==> config.mk <==
export PLATFORM = ihp-sg13g2
export DESIGN_NAME = rf_wr_arbiter
export DESIGN_NICKNAME = d
export VERILOG_FILES = /design/src/rtl/rf_arb_pkg.sv /design/src/rtl/rf_arb_fifo.sv /design/src/rtl/rf_wr_arbiter.sv
export SDC_FILE = /design/constraint.sdc
export NUM_CORES = 1
export LEC_CHECK = 0
export ABC_AREA = 1
export BUFFER_PORTS_ARGS = -buffer_cell sg13g2_buf_2
export CORE_MARGIN = 20
export CORE_UTILIZATION = 40
export CTS_CLUSTER_SIZE = 7
export DETAILED_ROUTE_END_ITERATION = 6
export PLACE_DENSITY_LB_ADDON = 0.1
export SLEW_MARGIN = 40
export SYNTH_ARGS = -nofsm -noshare
export SYNTH_HDL_FRONTEND = slang
export SYNTH_HIERARCHICAL = 1
export SYNTH_SLANG_ARGS = --single-unit
==> constraint.sdc <==
create_clock -name clk -period 1.8 [get_ports clk]
set_clock_uncertainty 0.15 [all_clocks]
set_input_delay 0.36 -clock clk [delete_from_list [all_inputs] [get_ports clk]]
set_output_delay 0.36 -clock clk [all_outputs]
set_load 0.05 [all_outputs]
==> src/rtl/rf_arb_pkg.sv <==
// Shared definitions for the register-file write-port arbiter.
//   DATA_W     : register data width
//   AW         : register address width
//   FIFO_DEPTH : MDU result buffer entries (power of two, >= 2)
//   mdu_res_t  : one buffered MDU result {addr, data}
package rf_arb_pkg;

  localparam int unsigned DATA_W     = 32;
  localparam int unsigned AW         = 5;
  localparam int unsigned FIFO_DEPTH = 2;

  typedef struct packed {
    logic [AW-1:0]     addr;
    logic [DATA_W-1:0] data;
  } mdu_res_t;

endpackage

==> src/rtl/rf_arb_fifo.sv <==
// Synchronous FIFO holding MDU results until the register-file port is free.
// Ports:
//   clk, rst       : clock, synchronous active-high reset
//   push_valid/ready/data : producer side (MDU)
//   pop_valid/ready/data  : consumer side (write-port mux); pop_data is the head
//   count          : current occupancy
// Both ready and valid are held low while rst is high.
module rf_arb_fifo
  import rf_arb_pkg::*;
#(
  parameter int unsigned DEPTH = FIFO_DEPTH
) (
  input  logic                       clk,
  input  logic                       rst,
  input  logic                       push_valid,
  output logic                       push_ready,
  input  mdu_res_t                   push_data,
  output logic                       pop_valid,
  input  logic                       pop_ready,
  output mdu_res_t                   pop_data,
  output logic [$clog2(DEPTH):0]     count
);

  localparam int unsigned PW = $clog2(DEPTH);
  localparam int unsigned CW = $clog2(DEPTH) + 1;

  mdu_res_t        mem [DEPTH];
  logic [PW-1:0]   wr_ptr;
  logic [PW-1:0]   rd_ptr;
  logic            do_push;
  logic            do_pop;

  assign push_ready = !rst && (count < CW'(DEPTH));
  assign pop_valid  = !rst && (count != '0);
  assign pop_data   = mem[rd_ptr];
  assign do_push    = push_valid && push_ready;
  assign do_pop     = pop_valid && pop_ready;

  // Pointers are exactly log2(DEPTH) bits wide, so natural overflow wraps them.
  always_ff @(posedge clk) begin
    if (rst) begin
      wr_ptr <= '0;
      rd_ptr <= '0;
      count  <= '0;
    end else begin
      if (do_push) wr_ptr <= wr_ptr + PW'(1);
      if (do_pop)  rd_ptr <= rd_ptr + PW'(1);
      case ({do_push, do_pop})
        2'b10:   count <= count + CW'(1);
        2'b01:   count <= count - CW'(1);
        default: count <= count;
      endcase
    end
  end

  always_ff @(posedge clk) begin
    if (do_push) mem[wr_ptr] <= push_data;
  end

endmodule

==> src/rtl/rf_wr_arbiter.sv <==
// Register-file write-port arbiter: writeback has absolute priority, MDU
// results queue in a small FIFO and drain in writeback-free cycles. A busy
// scoreboard of MDU destinations drives the decode hazard signal.
// Ports:
//   clk, rst                  : clock, synchronous active-high reset
//   wb_we/wb_addr/wb_data     : writeback stage write request
//   mdu_valid/mdu_ready/mdu_addr/mdu_data : MDU result handshake
//   md_issue/md_dest          : decode issues an MDU op to md_dest
//   rs_addr/rt_addr/rd_addr   : decode hazard queries
//   hazard                    : a queried non-zero register is MDU-pending
//   rf_we/rf_addr/rf_data     : register-file write port (combinational)
//   defer_cnt                 : saturating count of cycles an MDU result was
//                               blocked by writeback
module rf_wr_arbiter
  import rf_arb_pkg::*;
#(
  parameter int unsigned DATA_W     = rf_arb_pkg::DATA_W,
  parameter int unsigned AW         = rf_arb_pkg::AW,
  parameter int unsigned FIFO_DEPTH = rf_arb_pkg::FIFO_DEPTH
) (
  input  logic              clk,
  input  logic              rst,
  input  logic              wb_we,
  input  logic [AW-1:0]     wb_addr,
  input  logic [DATA_W-1:0] wb_data,
  input  logic              mdu_valid,
  output logic              mdu_ready,
  input  logic [AW-1:0]     mdu_addr,
  input  logic [DATA_W-1:0] mdu_data,
  input  logic              md_issue,
  input  logic [AW-1:0]     md_dest,
  input  logic [AW-1:0]     rs_addr,
  input  logic [AW-1:0]     rt_addr,
  input  logic [AW-1:0]     rd_addr,
  output logic              hazard,
  output logic              rf_we,
  output logic [AW-1:0]     rf_addr,
  output logic [DATA_W-1:0] rf_data,
  output logic [15:0]       defer_cnt
);

  localparam int unsigned CW = $clog2(FIFO_DEPTH) + 1;
  localparam int unsigned NR = 1 << AW;

  logic            wb_take;
  logic            head_valid;
  logic            pop_go;
  logic            head_wr;
  mdu_res_t        push_res;
  mdu_res_t        head;
  logic [CW-1:0]   count;
  logic [NR-1:0]   busy;
  logic [NR-1:0]   busy_nxt;

  assign push_res.addr = mdu_addr;
  assign push_res.data = mdu_data;

  // A writeback to r0 is a no-op, so it leaves the port free for the FIFO.
  assign wb_take = wb_we && (wb_addr != '0);

  rf_arb_fifo #(
    .DEPTH (FIFO_DEPTH)
  ) u_fifo (
    .clk        (clk),
    .rst        (rst),
    .push_valid (mdu_valid),
    .push_ready (mdu_ready),
    .push_data  (push_res),
    .pop_valid  (head_valid),
    .pop_ready  (!wb_take),
    .pop_data   (head),
    .count      (count)
  );

  // head_valid is already low in reset, so pops and head writes stop there too.
  assign pop_go  = head_valid && !wb_take;
  assign head_wr = pop_go && (head.addr != '0);

  always_comb begin
    rf_we   = !rst && (wb_take || head_wr);
    rf_addr = wb_take ? wb_addr : head.addr;
    rf_data = wb_take ? wb_data : head.data;
  end

  // Set after clear so a new issue to the register being written stays busy.
  always_comb begin
    busy_nxt = busy;
    if (head_wr)                      busy_nxt[head.addr] = 1'b0;
    if (md_issue && (md_dest != '0))  busy_nxt[md_dest]   = 1'b1;
  end

  always_ff @(posedge clk) begin
    if (rst) busy <= '0;
    else     busy <= busy_nxt;
  end

  always_comb begin
    hazard = !rst && (((rs_addr != '0) && busy[rs_addr]) ||
                      ((rt_addr != '0) && busy[rt_addr]) ||
                      ((rd_addr != '0) && busy[rd_addr]));
  end

  always_ff @(posedge clk) begin
    if (rst) begin
      defer_cnt <= '0;
    end else if ((count != '0) && wb_take && (defer_cnt != '1)) begin
      defer_cnt <= defer_cnt + 16'd1;
    end
  end

endmodule
Word level (Yosys, flattened, before mapping)
Memories as Yosys holds them, arrays and structs flattened. A register that Yosys moved wholly into a read port is not among the register bits. Cells that the tools add are included.

Flip-flop bits (word level): 52. Bits in writable memories: 74. Input bits: 99. Output and inout port bits: 56. Word-level logic and storage cells: 73. Memories: 1.

Add/subtract/negate cells: 5. $lt $le $gt $ge: 8. Equality and inequality tests: 3. Multiplexer cells: 19. Bitwise operators: 3. Reduce and logical (&&, ||, !) cells: 29.

Memory list: u_fifo.mem (depth 2, width 37, rd ports 1, clocked after memory_dff 1, wr ports 1, line rf_arb_fifo.sv:27) `mdu_res_t mem [DEPTH];`.

Operators with widths (number): two-way mux 32 bit (3); bitwise AND 32 bit (1); inverter 32 bit (1); OR 32 bit (1); < comparator 5 x 6 -> 1 bit (second input constant) (5); nonzero test 5 bit (6); adder 16 x 1 -> 16 bit (second input constant) (1); logical AND 1 bit (16); inequality test 16 bit (second input constant) (1); binary-select mux 1 bit (select 5 bit) (3); demux 1 bit (select 5 bit) (2); >= comparator 5 x 1 -> 1 bit (second input constant) (2); two-way mux 1 bit (9); two-way mux 5 bit (1); case mux 2 bit (2 select lines) (1); nonzero test 2 bit (2); logical OR 1 bit (3); adder 1 bit (second input constant) (2); adder 2 x 1 -> 2 bit (second input constant) (1); == test 2 x 1 -> 1 bit (second input constant) (1); == test 2 bit (second input constant) (1); zero test 1 bit (2); < comparator 2 bit (second input constant) (1); subtractor 2 x 1 -> 2 bit (second input constant) (1).

Longest topological paths before layout
Gate-level depths: netlist of run 1.

Word-level depth: 9. Depth in mapped cells: 12. Gate-level depth less buffers: 11.

By module
The synthesis of run 1 kept the hierarchy.

Modules (own cells, without submodules): rf_wr_arbiter (times used 1, cells each 542, area an instance 6789.4 µm², seq. area each 2302.5 µm²); rf_arb_fifo (times used 1, cells each 352, area an instance 6442.9 µm², seq. area each 3870.1 µm²).

Worst setup path after synthesis of run 1
OpenSTA, ideal clock, no wires.

Path kind: input-to-output. From: input rd_addr[0]. To: output hazard. Arrival: 1.454 ns. Required time: 1.290 ns. Setup slack: -0.164 ns. Cell stages on the path: 11. Path buffers: 2. Cell sequence: buf_1 inv_1 buf_1 a21oi_1 o21ai_1 nand3_1 and3_1 o21ai_1 nand2_1 nor3_1 a21oi_1.

Word-level cells in the longest chain between the ends: 5. Elaborated cells on any way between the ends: 6. Classes of those cells: mux: 2; reduce/logical: 4.

RTL lines: start: declaration (line rf_wr_arbiter.sv:34) `input logic [AW-1:0] rd_addr,`; binary-select mux 1 bit (select 5 bit) (line rf_wr_arbiter.sv:100) `((rd_addr != '0) && busy[rd_addr]));`; two-way mux 1 bit (implied by the code) (line rf_wr_arbiter.sv:100); logical AND 1 bit * (line rf_wr_arbiter.sv:100); logical OR 1 bit * (line rf_wr_arbiter.sv:99) `((rt_addr != '0) && busy[rt_addr]) ||`; logical AND 1 bit * (line rf_wr_arbiter.sv:98) `hazard = !rst && (((rs_addr != '0) && busy[rs_addr]) ||`; end: declaration (line rf_wr_arbiter.sv:35) `output logic hazard,`.

Mark *: on every way between the ends. The rest lies on a longest branch, timed or not. The select of a mux whose other input is x is not followed.

Worst setup path in the final report of run 1
From: input rt_addr[1]. To: output hazard.

Word-level cells in the longest chain between the ends: 6. Elaborated cells on any way between the ends: 7. Classes of those cells: mux: 2; reduce/logical: 5.

RTL lines: start: declaration (line rf_wr_arbiter.sv:33) `input logic [AW-1:0] rt_addr,`; binary-select mux 1 bit (select 5 bit) (line rf_wr_arbiter.sv:99); two-way mux 1 bit (implied by the code) (line rf_wr_arbiter.sv:99); logical AND 1 bit * (line rf_wr_arbiter.sv:99); logical OR 1 bit * (line rf_wr_arbiter.sv:98); logical OR 1 bit * (line rf_wr_arbiter.sv:99); logical AND 1 bit * (line rf_wr_arbiter.sv:98).

Marked as above.

==> run_results.csv, run 1 <==
group,metric,value,unit
layout,seqCellArea,6190,sq um
worst_setup_path,startpoint_type,"input port",
power,p_leak,962,nW
sta,hold_violations,0,
hold_path,hold_class,"input port to flip-flop",
run_status,violations,"fanout limit, setup timing",
worst_setup_path,rr_endpoint,"defer_cnt[2]",
routing,drc_errors,0,
synth,ys_warn_count,4,
clocking,clkLatencyLatePin,0.37,ns
clocking,hold_buffers,0,
worst_setup_path,r2r_setup_slack,0,ns
floorplanning,die_h,222,microns
synth,synth.yosys.seq_area_share,46.6,%
floorplanning,die_w,222,microns
sta,fin_hold_ws,0.0335,ns
worst_setup_path,worstSetupEndpointType,"output pin",
clocking,clockBufferDepth,3,
clocking,cts_root_buf,"buf_8",
floorplanning,ioPinCount,155,
sta,worst_slew_pin_slew,0.470,ns
floorplanning,core,32200,sq um
job,drv_cap,0,
routing,vias_per_cell,5.34,
synth,ys_seq_elements,126,
worst_setup_path,max_stage_delay,0.25,ns
synth,synth_area,13200,sq um
routing,dr.pass1.iters,4,
sta,drv_fanout,1,
synth,yosysUniqueCellTypes,33,
worst_setup_path,cp_slowest_cell,"nor2_1",
layout,nets,1437,
routing,ant_nets,0,
global_routing,grt_overflow,0,
sta,grt_setup_unrepaired,"true",
placed_design,port_buffers,154,
routing,wire_per_inst,23.1,microns
power,p_per_area,595,nW/um^2
worst_setup_path,crit_type,"input port to output pin",
hold_path,hold_path_end,"u_fifo/mem[0][30]",
worst_setup_path,cp.arrival,1.45,ns
global_routing,grt_pass1_wl,46700,microns
clocking,clock_sinks,126,
sta,slew_headroom,81.3,%
run_status,outcome,"finished, violations left",
layout,antenna_cells,0,
global_routing,grt_use_total,8.27,%
layout,area_delta_synth_final,43.1,%
clocking,htree_levels,5,
placed_design,dp_hpwl,23700,microns
layout,multi_input_area,6140,sq um
worst_setup_path,cp_top_family,"simple AND/OR/NAND/NOR gates",
routing,wl,30900,microns
hold_path,hp-start,"mdu_data[30]",
worst_setup_path,reg2regPathDepth,19,
synth,syn_avg_cell_area,14.8,sq um
layout,final_common_cell,"nand2_1",
synth,synth-main-ff-cell,"dfrbpq_1",
routing,drtIter0Drc,338,
clocking,clk_pin_slew,0.02,ns
floorplanning,initial_core_util,41.1,%
power,peakVddDrop,12.1,mV
worst_setup_path,r2r_start,"defer_cnt[0]",
routing,vias,7147,
worst_setup_path,critPathBufInv,2,
layout,utilization,58.7,%
placed_design,gp_congestion,0.568,
synth,synthCells,894,
clocking,cts_tree,"built",
layout,drive_above_1_share,24.1,%
sta,setup_viol,4,
worst_setup_path,worst_ep_required_time,1.29,ns
hold_path,worst_hold_path.num_cells,3,
worst_setup_path,path_cells,"buf_2 -> nor2_1 -> a22oi_1 -> nand3_1 -> nand3_1 -> o21ai_1 -> o21ai_1 -> nand2_1 -> nor3_2 -> a21oi_2 -> buf_8",
global_routing,grt_pass1_vias,7168,
clocking,numCtsBuffers,49,
floorplanning,nWellTaps,0,
sta,drv_slew,0,
worst_setup_path,crit_path_max_fanout,7,
sta,setup_ws,-0.160,ns
layout,final.fill_count,1780,
sta,final.min_clock_period,1.96,ns
layout,most-common-layout-cells,"nand2_1 (153), o21ai_1 (152), buf_2 (132), tiehi (126), buf_1 (121)",
global_routing,antenna_found_initial,0,
global_routing,grt_max_degree,17,
floorplanning,rows,47,
sta,fmax,510,MHz
floorplanning,fp.dieArea,49200,sq um
sta,fin_crit_sh,109,%
timing repair:
item                                    4_1_cts  5_1_grt
resized for setup                            60       78
setup buffers                                 7       46
pin swaps                                     6       20
endpoints found under the setup margin       36       46
metal layers:
| metal | global-route usage, % | vias to the layer above | part of all wire, % | wire [microns] |
|---|---|---|---|---|
| Metal5 | 0 | - | 0 | 0 |
| Metal4 | 0 | 0 | 2.4 | 749 |
| Metal3 | 12.8 | 145 | 42 | 12900 |
| Metal2 | 21.2 | 3140 | 56 | 17300 |
| Metal1 | - | 3862 | - | - |
how the worst max path moves through the flow:
stage | from | end | cells after the start | slack (ns)
2_1_floorplan | rt_addr[0] | hazard | 12 | -0.04
6_report | rt_addr[1] | hazard | 11 | -0.16
5_1_grt | busy[26] | hazard | 11 | -0.25
3_3_place_gp | rt_addr[0] | hazard | 12 | -0.22
4_1_cts | busy[30] | hazard | 11 | -0.18
3_5_place_dp | rt_addr[0] | hazard | 12 | -0.22
through the flow:
stage | worst slack (ns) | instance area, sq um | power, mW | setup TNS (ns) | cells
6_report | -0.160 | 18900 | 11.3 | -0.177 | 1338
3_5_place_dp | -0.217 | 16100 | 7.20 | -0.278 | 1234
4_1_cts | -0.175 | 18000 | 11.1 | -0.364 | 1292
5_1_grt | -0.247 | 18900 | 11.8 | -2.60 | 1338
3_3_place_gp | -0.222 | 16100 | 7.18 | -0.291 | 1234
2_1_floorplan | -0.0356 | 14100 | 6.52 | -0.0356 | 1018
worst reg2reg max path, stage delays in order, from the launching register on:
cell	delay, ns
dfrbpq_2	0.19
nand2_2	0.05
buf_1	0.07
buf_1	0.07
buf_1	0.07
buf_1	0.06
buf_1	0.07
buf_1	0.07
buf_1	0.06
buf_1	0.07
buf_1	0.06
buf_1	0.06
buf_1	0.06
buf_1	0.06
buf_1	0.07
buf_1	0.08
buf_1	0.08
xnor2_1	0.08
nand3_1	0.10
a21oi_2	0.08
Yosys cell counts, drive strengths merged (6+ instances only):
library cell  instances  area share, %
a21oi                95            6.7
buf                  50            3.6
dfrbpq              126             47
inv                 103            4.4
mux2                 69            9.5
nand2               168            9.4
nand2b                6           0.45
nand3                38            2.6
nor2                 26            1.5
nor2b                10           0.69
nor3                 25            1.9
o21ai               152             10
area by class of cell:
type                       instances  area share [%]
multi-input combinational        613            32.4
timing repair buffer             319            18.8
clock buffer                      49            7.95
tie                              126            4.83
inverter                         103            3.18
clock inverter                     2          0.0575
sequential                       126            32.7
sequential cells by signal, summed over array words and instances, names as in the netlist, named ones only:
name	flops
u_fifo/mem	74
u_fifo/count	2
u_fifo/wr_ptr	1
defer_cnt	16
busy	31
u_fifo/rd_ptr	1
power breakdown:
group	total [mW]	internal, mW	switching [mW]
clock network	3.70	2.63	1.07
logic	2.53	1.19	1.35
registers	5.03	4.79	0.246
kinds of logic (layout without fill, tap and decap cells):
group | count (synthesis) | after routing | share of synthesized area (%)
AO/OA/AOI/OAI | 254 | 254 | 17.8
XOR/XNOR | 5 | 5 | 0.548
buffers and inverters | 153 | 473 | 7.98
flip-flops | 126 | 126 | 46.6
multiplexers | 69 | 69 | 9.46
other | 2 | 126 | 0.110
AND/OR/NAND/NOR | 285 | 285 | 17.5
Power figures use the tool's default switching activity.
==> run 2: changes to the inputs <==
--- a/config.mk
+++ b/config.mk
@@ -12,6 +12,7 @@
 export CTS_CLUSTER_SIZE = 7
 export DETAILED_ROUTE_END_ITERATION = 6
 export PLACE_DENSITY_LB_ADDON = 0.1
+export SETUP_SLACK_MARGIN = 0.15
 export SLEW_MARGIN = 40
 export SYNTH_ARGS = -nofsm -noshare
 export SYNTH_HDL_FRONTEND = slang
==> run 2 against run 1 <==
- the flow still finishes with violations (fanout limit, setup timing)
- final area rose by 3.0%
- non-clock buffer count rose by 10
- via count rose by 1.5%
- combinational power rose by 8%
- sequential share of layout area fell by 0.82 points
- hold slack improved by 0.00055 ns
- largest cell class unchanged
==> run_results.csv, run 2 (synthesis gave the netlist of run 1 again) <==
group,metric,value,unit
run_status,outcome,"finished, violations left",
run_status,violations,"fanout limit, setup timing",
clocking,clk_pin_slew,0.02,ns
sta,tns,-0.0894,ns
global_routing,grt_max_degree,17,
power,p_per_area,589,nW/um^2
sta,drv_fanout,1,
worst_setup_path,cp_slowest_cell,"nor3_1",
layout,final.fill_count,1750,
layout,area_delta_synth_final,47.3,%
floorplanning,fp.dieArea,49200,sq um
hold_path,hold_class,"input port to flip-flop",
floorplanning,die_h,222,microns
placed_design,gp_congestion,0.557,
routing,dr.pass1.iters,5,
sta,hold_violations,0,
floorplanning,nWellTaps,0,
placed_design,dp_hpwl,24600,microns
clocking,clkLatencyLatePin,0.37,ns
sta,slew_headroom,83.5,%
worst_setup_path,path_cells,"buf_2 -> buf_2 -> nor3_1 -> a221oi_1 -> o21ai_1 -> o21ai_1 -> nand2_1 -> nor3_2 -> a21oi_2 -> buf_8",
global_routing,grt_overflow,0,
global_routing,antenna_found_initial,0,
sta,fin_hold_ws,0.0341,ns
sta,setup_viol,2,
clocking,clockBufferDepth,3,
sta,final.min_clock_period,1.87,ns
layout,max_flop_register,"u_fifo/mem",
routing,drtIter0Drc,380,
worst_setup_path,startpoint_type,"input port",
global_routing,grt_pass1_wl,48600,microns
layout,largest_register_ffs,74,
power,peakVddDrop,12.8,mV
job,drv_cap,0,
power,p_leak,941,nW
routing,ant_nets,0,
worst_setup_path,worstSetupEndpointType,"output pin",
layout,drive_above_1_share,27.3,%
routing,vias_per_cell,5.37,
floorplanning,ioPinCount,155,
layout,antenna_cells,0,
floorplanning,die_w,222,microns
placed_design,placed_cells,1237,
sta,setup_ws,-0.0659,ns
global_routing,use_metal4,0.0810,%
sta,fmax,536,MHz
global_routing,grt_pass1_vias,7336,
clocking,htree_levels,5,
global_routing,grt.metal2_usage,21.7,%
clocking,numCtsBuffers,49,
layout,final_cells,1350,
placed_design,port_buffers,154,
floorplanning,core,32200,sq um
layout,design_area,19500,sq um
worst_setup_path,crit_path_max_fanout,4,
routing,drc_errors,0,
power,finalPower,11.5,mW
clocking,cts_tree,"built",
sta,fin_crit_sh,104,%
floorplanning,initial_core_util,41.1,%
worst_setup_path,cp.arrival,1.36,ns
clocking,cts_root_buf,"buf_8",
worst_setup_path,crit_type,"input port to output pin",
layout,nets,1447,
clocking,clock_sinks,126,
worst_setup_path,max_stage_delay,0.19,ns
worst_setup_path,critPathBufInv,3,
routing,vias,7253,
floorplanning,rows,47,
layout,most-common-layout-cells,"o21ai_1 (152), nand2_1 (152), buf_2 (135), tiehi (126), buf_1 (121)",
sta,worst_slew_pin_slew,0.413,ns
global_routing,grt_use_total,8.61,%
sta,drv_slew,0,
layout,top_regs,"u_fifo/mem: 74 flops, busy: 31 flops, defer_cnt: 16 flops",
routing,wl,32100,microns
global_routing,use_metal3,13.6,%
worst_setup_path,cp_top_family,"compound AO/OA/AOI/OAI gates",
routing,wire_per_inst,23.8,microns
sta,grt_setup_unrepaired,"true",
placed_design,dpl_cell_area,16100,sq um
worst_setup_path,worst_ep_required_time,1.29,ns
global_routing,grt_busiest_layer,"Metal2",
[run 2: final cells by class]
type | instances | area [sq um] | area share (%)
Clock buffer | 51 | 1520 | 7.79
Tie cell | 126 | 914 | 4.69
Timing Repair Buffer | 329 | 3970 | 20.4
Inverter | 103 | 657 | 3.37
Sequential cell | 126 | 6220 | 31.9
Multi-Input combinational cell | 613 | 6200 | 31.8
Clock inverter | 2 | 10.9 | 0.0559
[run 2: metrics by stage]
step	utilization (%)	worst slack [ns]
global route	60.5	-0.184
detailed placement	50.1	-0.126
floorplan	-	0.0819
CTS	59.2	-0.0734
global placement	50.1	-0.117
finish	60.5	-0.0659
[run 2: metal layers]
metal   part of all wire [%]  wire length, microns
Metal4                   3.5                  1120
Metal3                    43                 13600
Metal5                 0.041                    13
Metal2                    54                 17300
[run 2: report_power, final]
group	switching [mW]	internal [mW]
sequential	0.259	4.79
combinational	1.41	1.32
clock	1.06	2.64
[run 2: worst min-delay path, delay by kind of cell]
| kind | cells | cell delay, ns |
|---|---|---|
| buffers and inverters | 2 | 0.10 |
| AOI/OAI and AO/OA | 1 | 0.06 |
[run 2: worst paths after layout]
check	end	slack, ns	depth (start not counted)	startpoint
max reg2reg	defer_cnt[0]	0.17	12	defer_cnt[2]
min reg2reg	u_fifo/mem[0][35]	0.13	2	u_fifo/mem[0][35]
min	u_fifo/mem[0][13]	0.03	3	mdu_data[13]
max	hazard	-0.07	10	rd_addr[2]
[run 2: timing repair]
action / CTS / global route
endpoints found under the hold margin: 0 / 3
setup buffers: 29 / 29
pin swaps: 27 / 16
setup endpoints to repair: 54 / 55
hold buffers: 0 / 2
resized for setup: 185 / 23
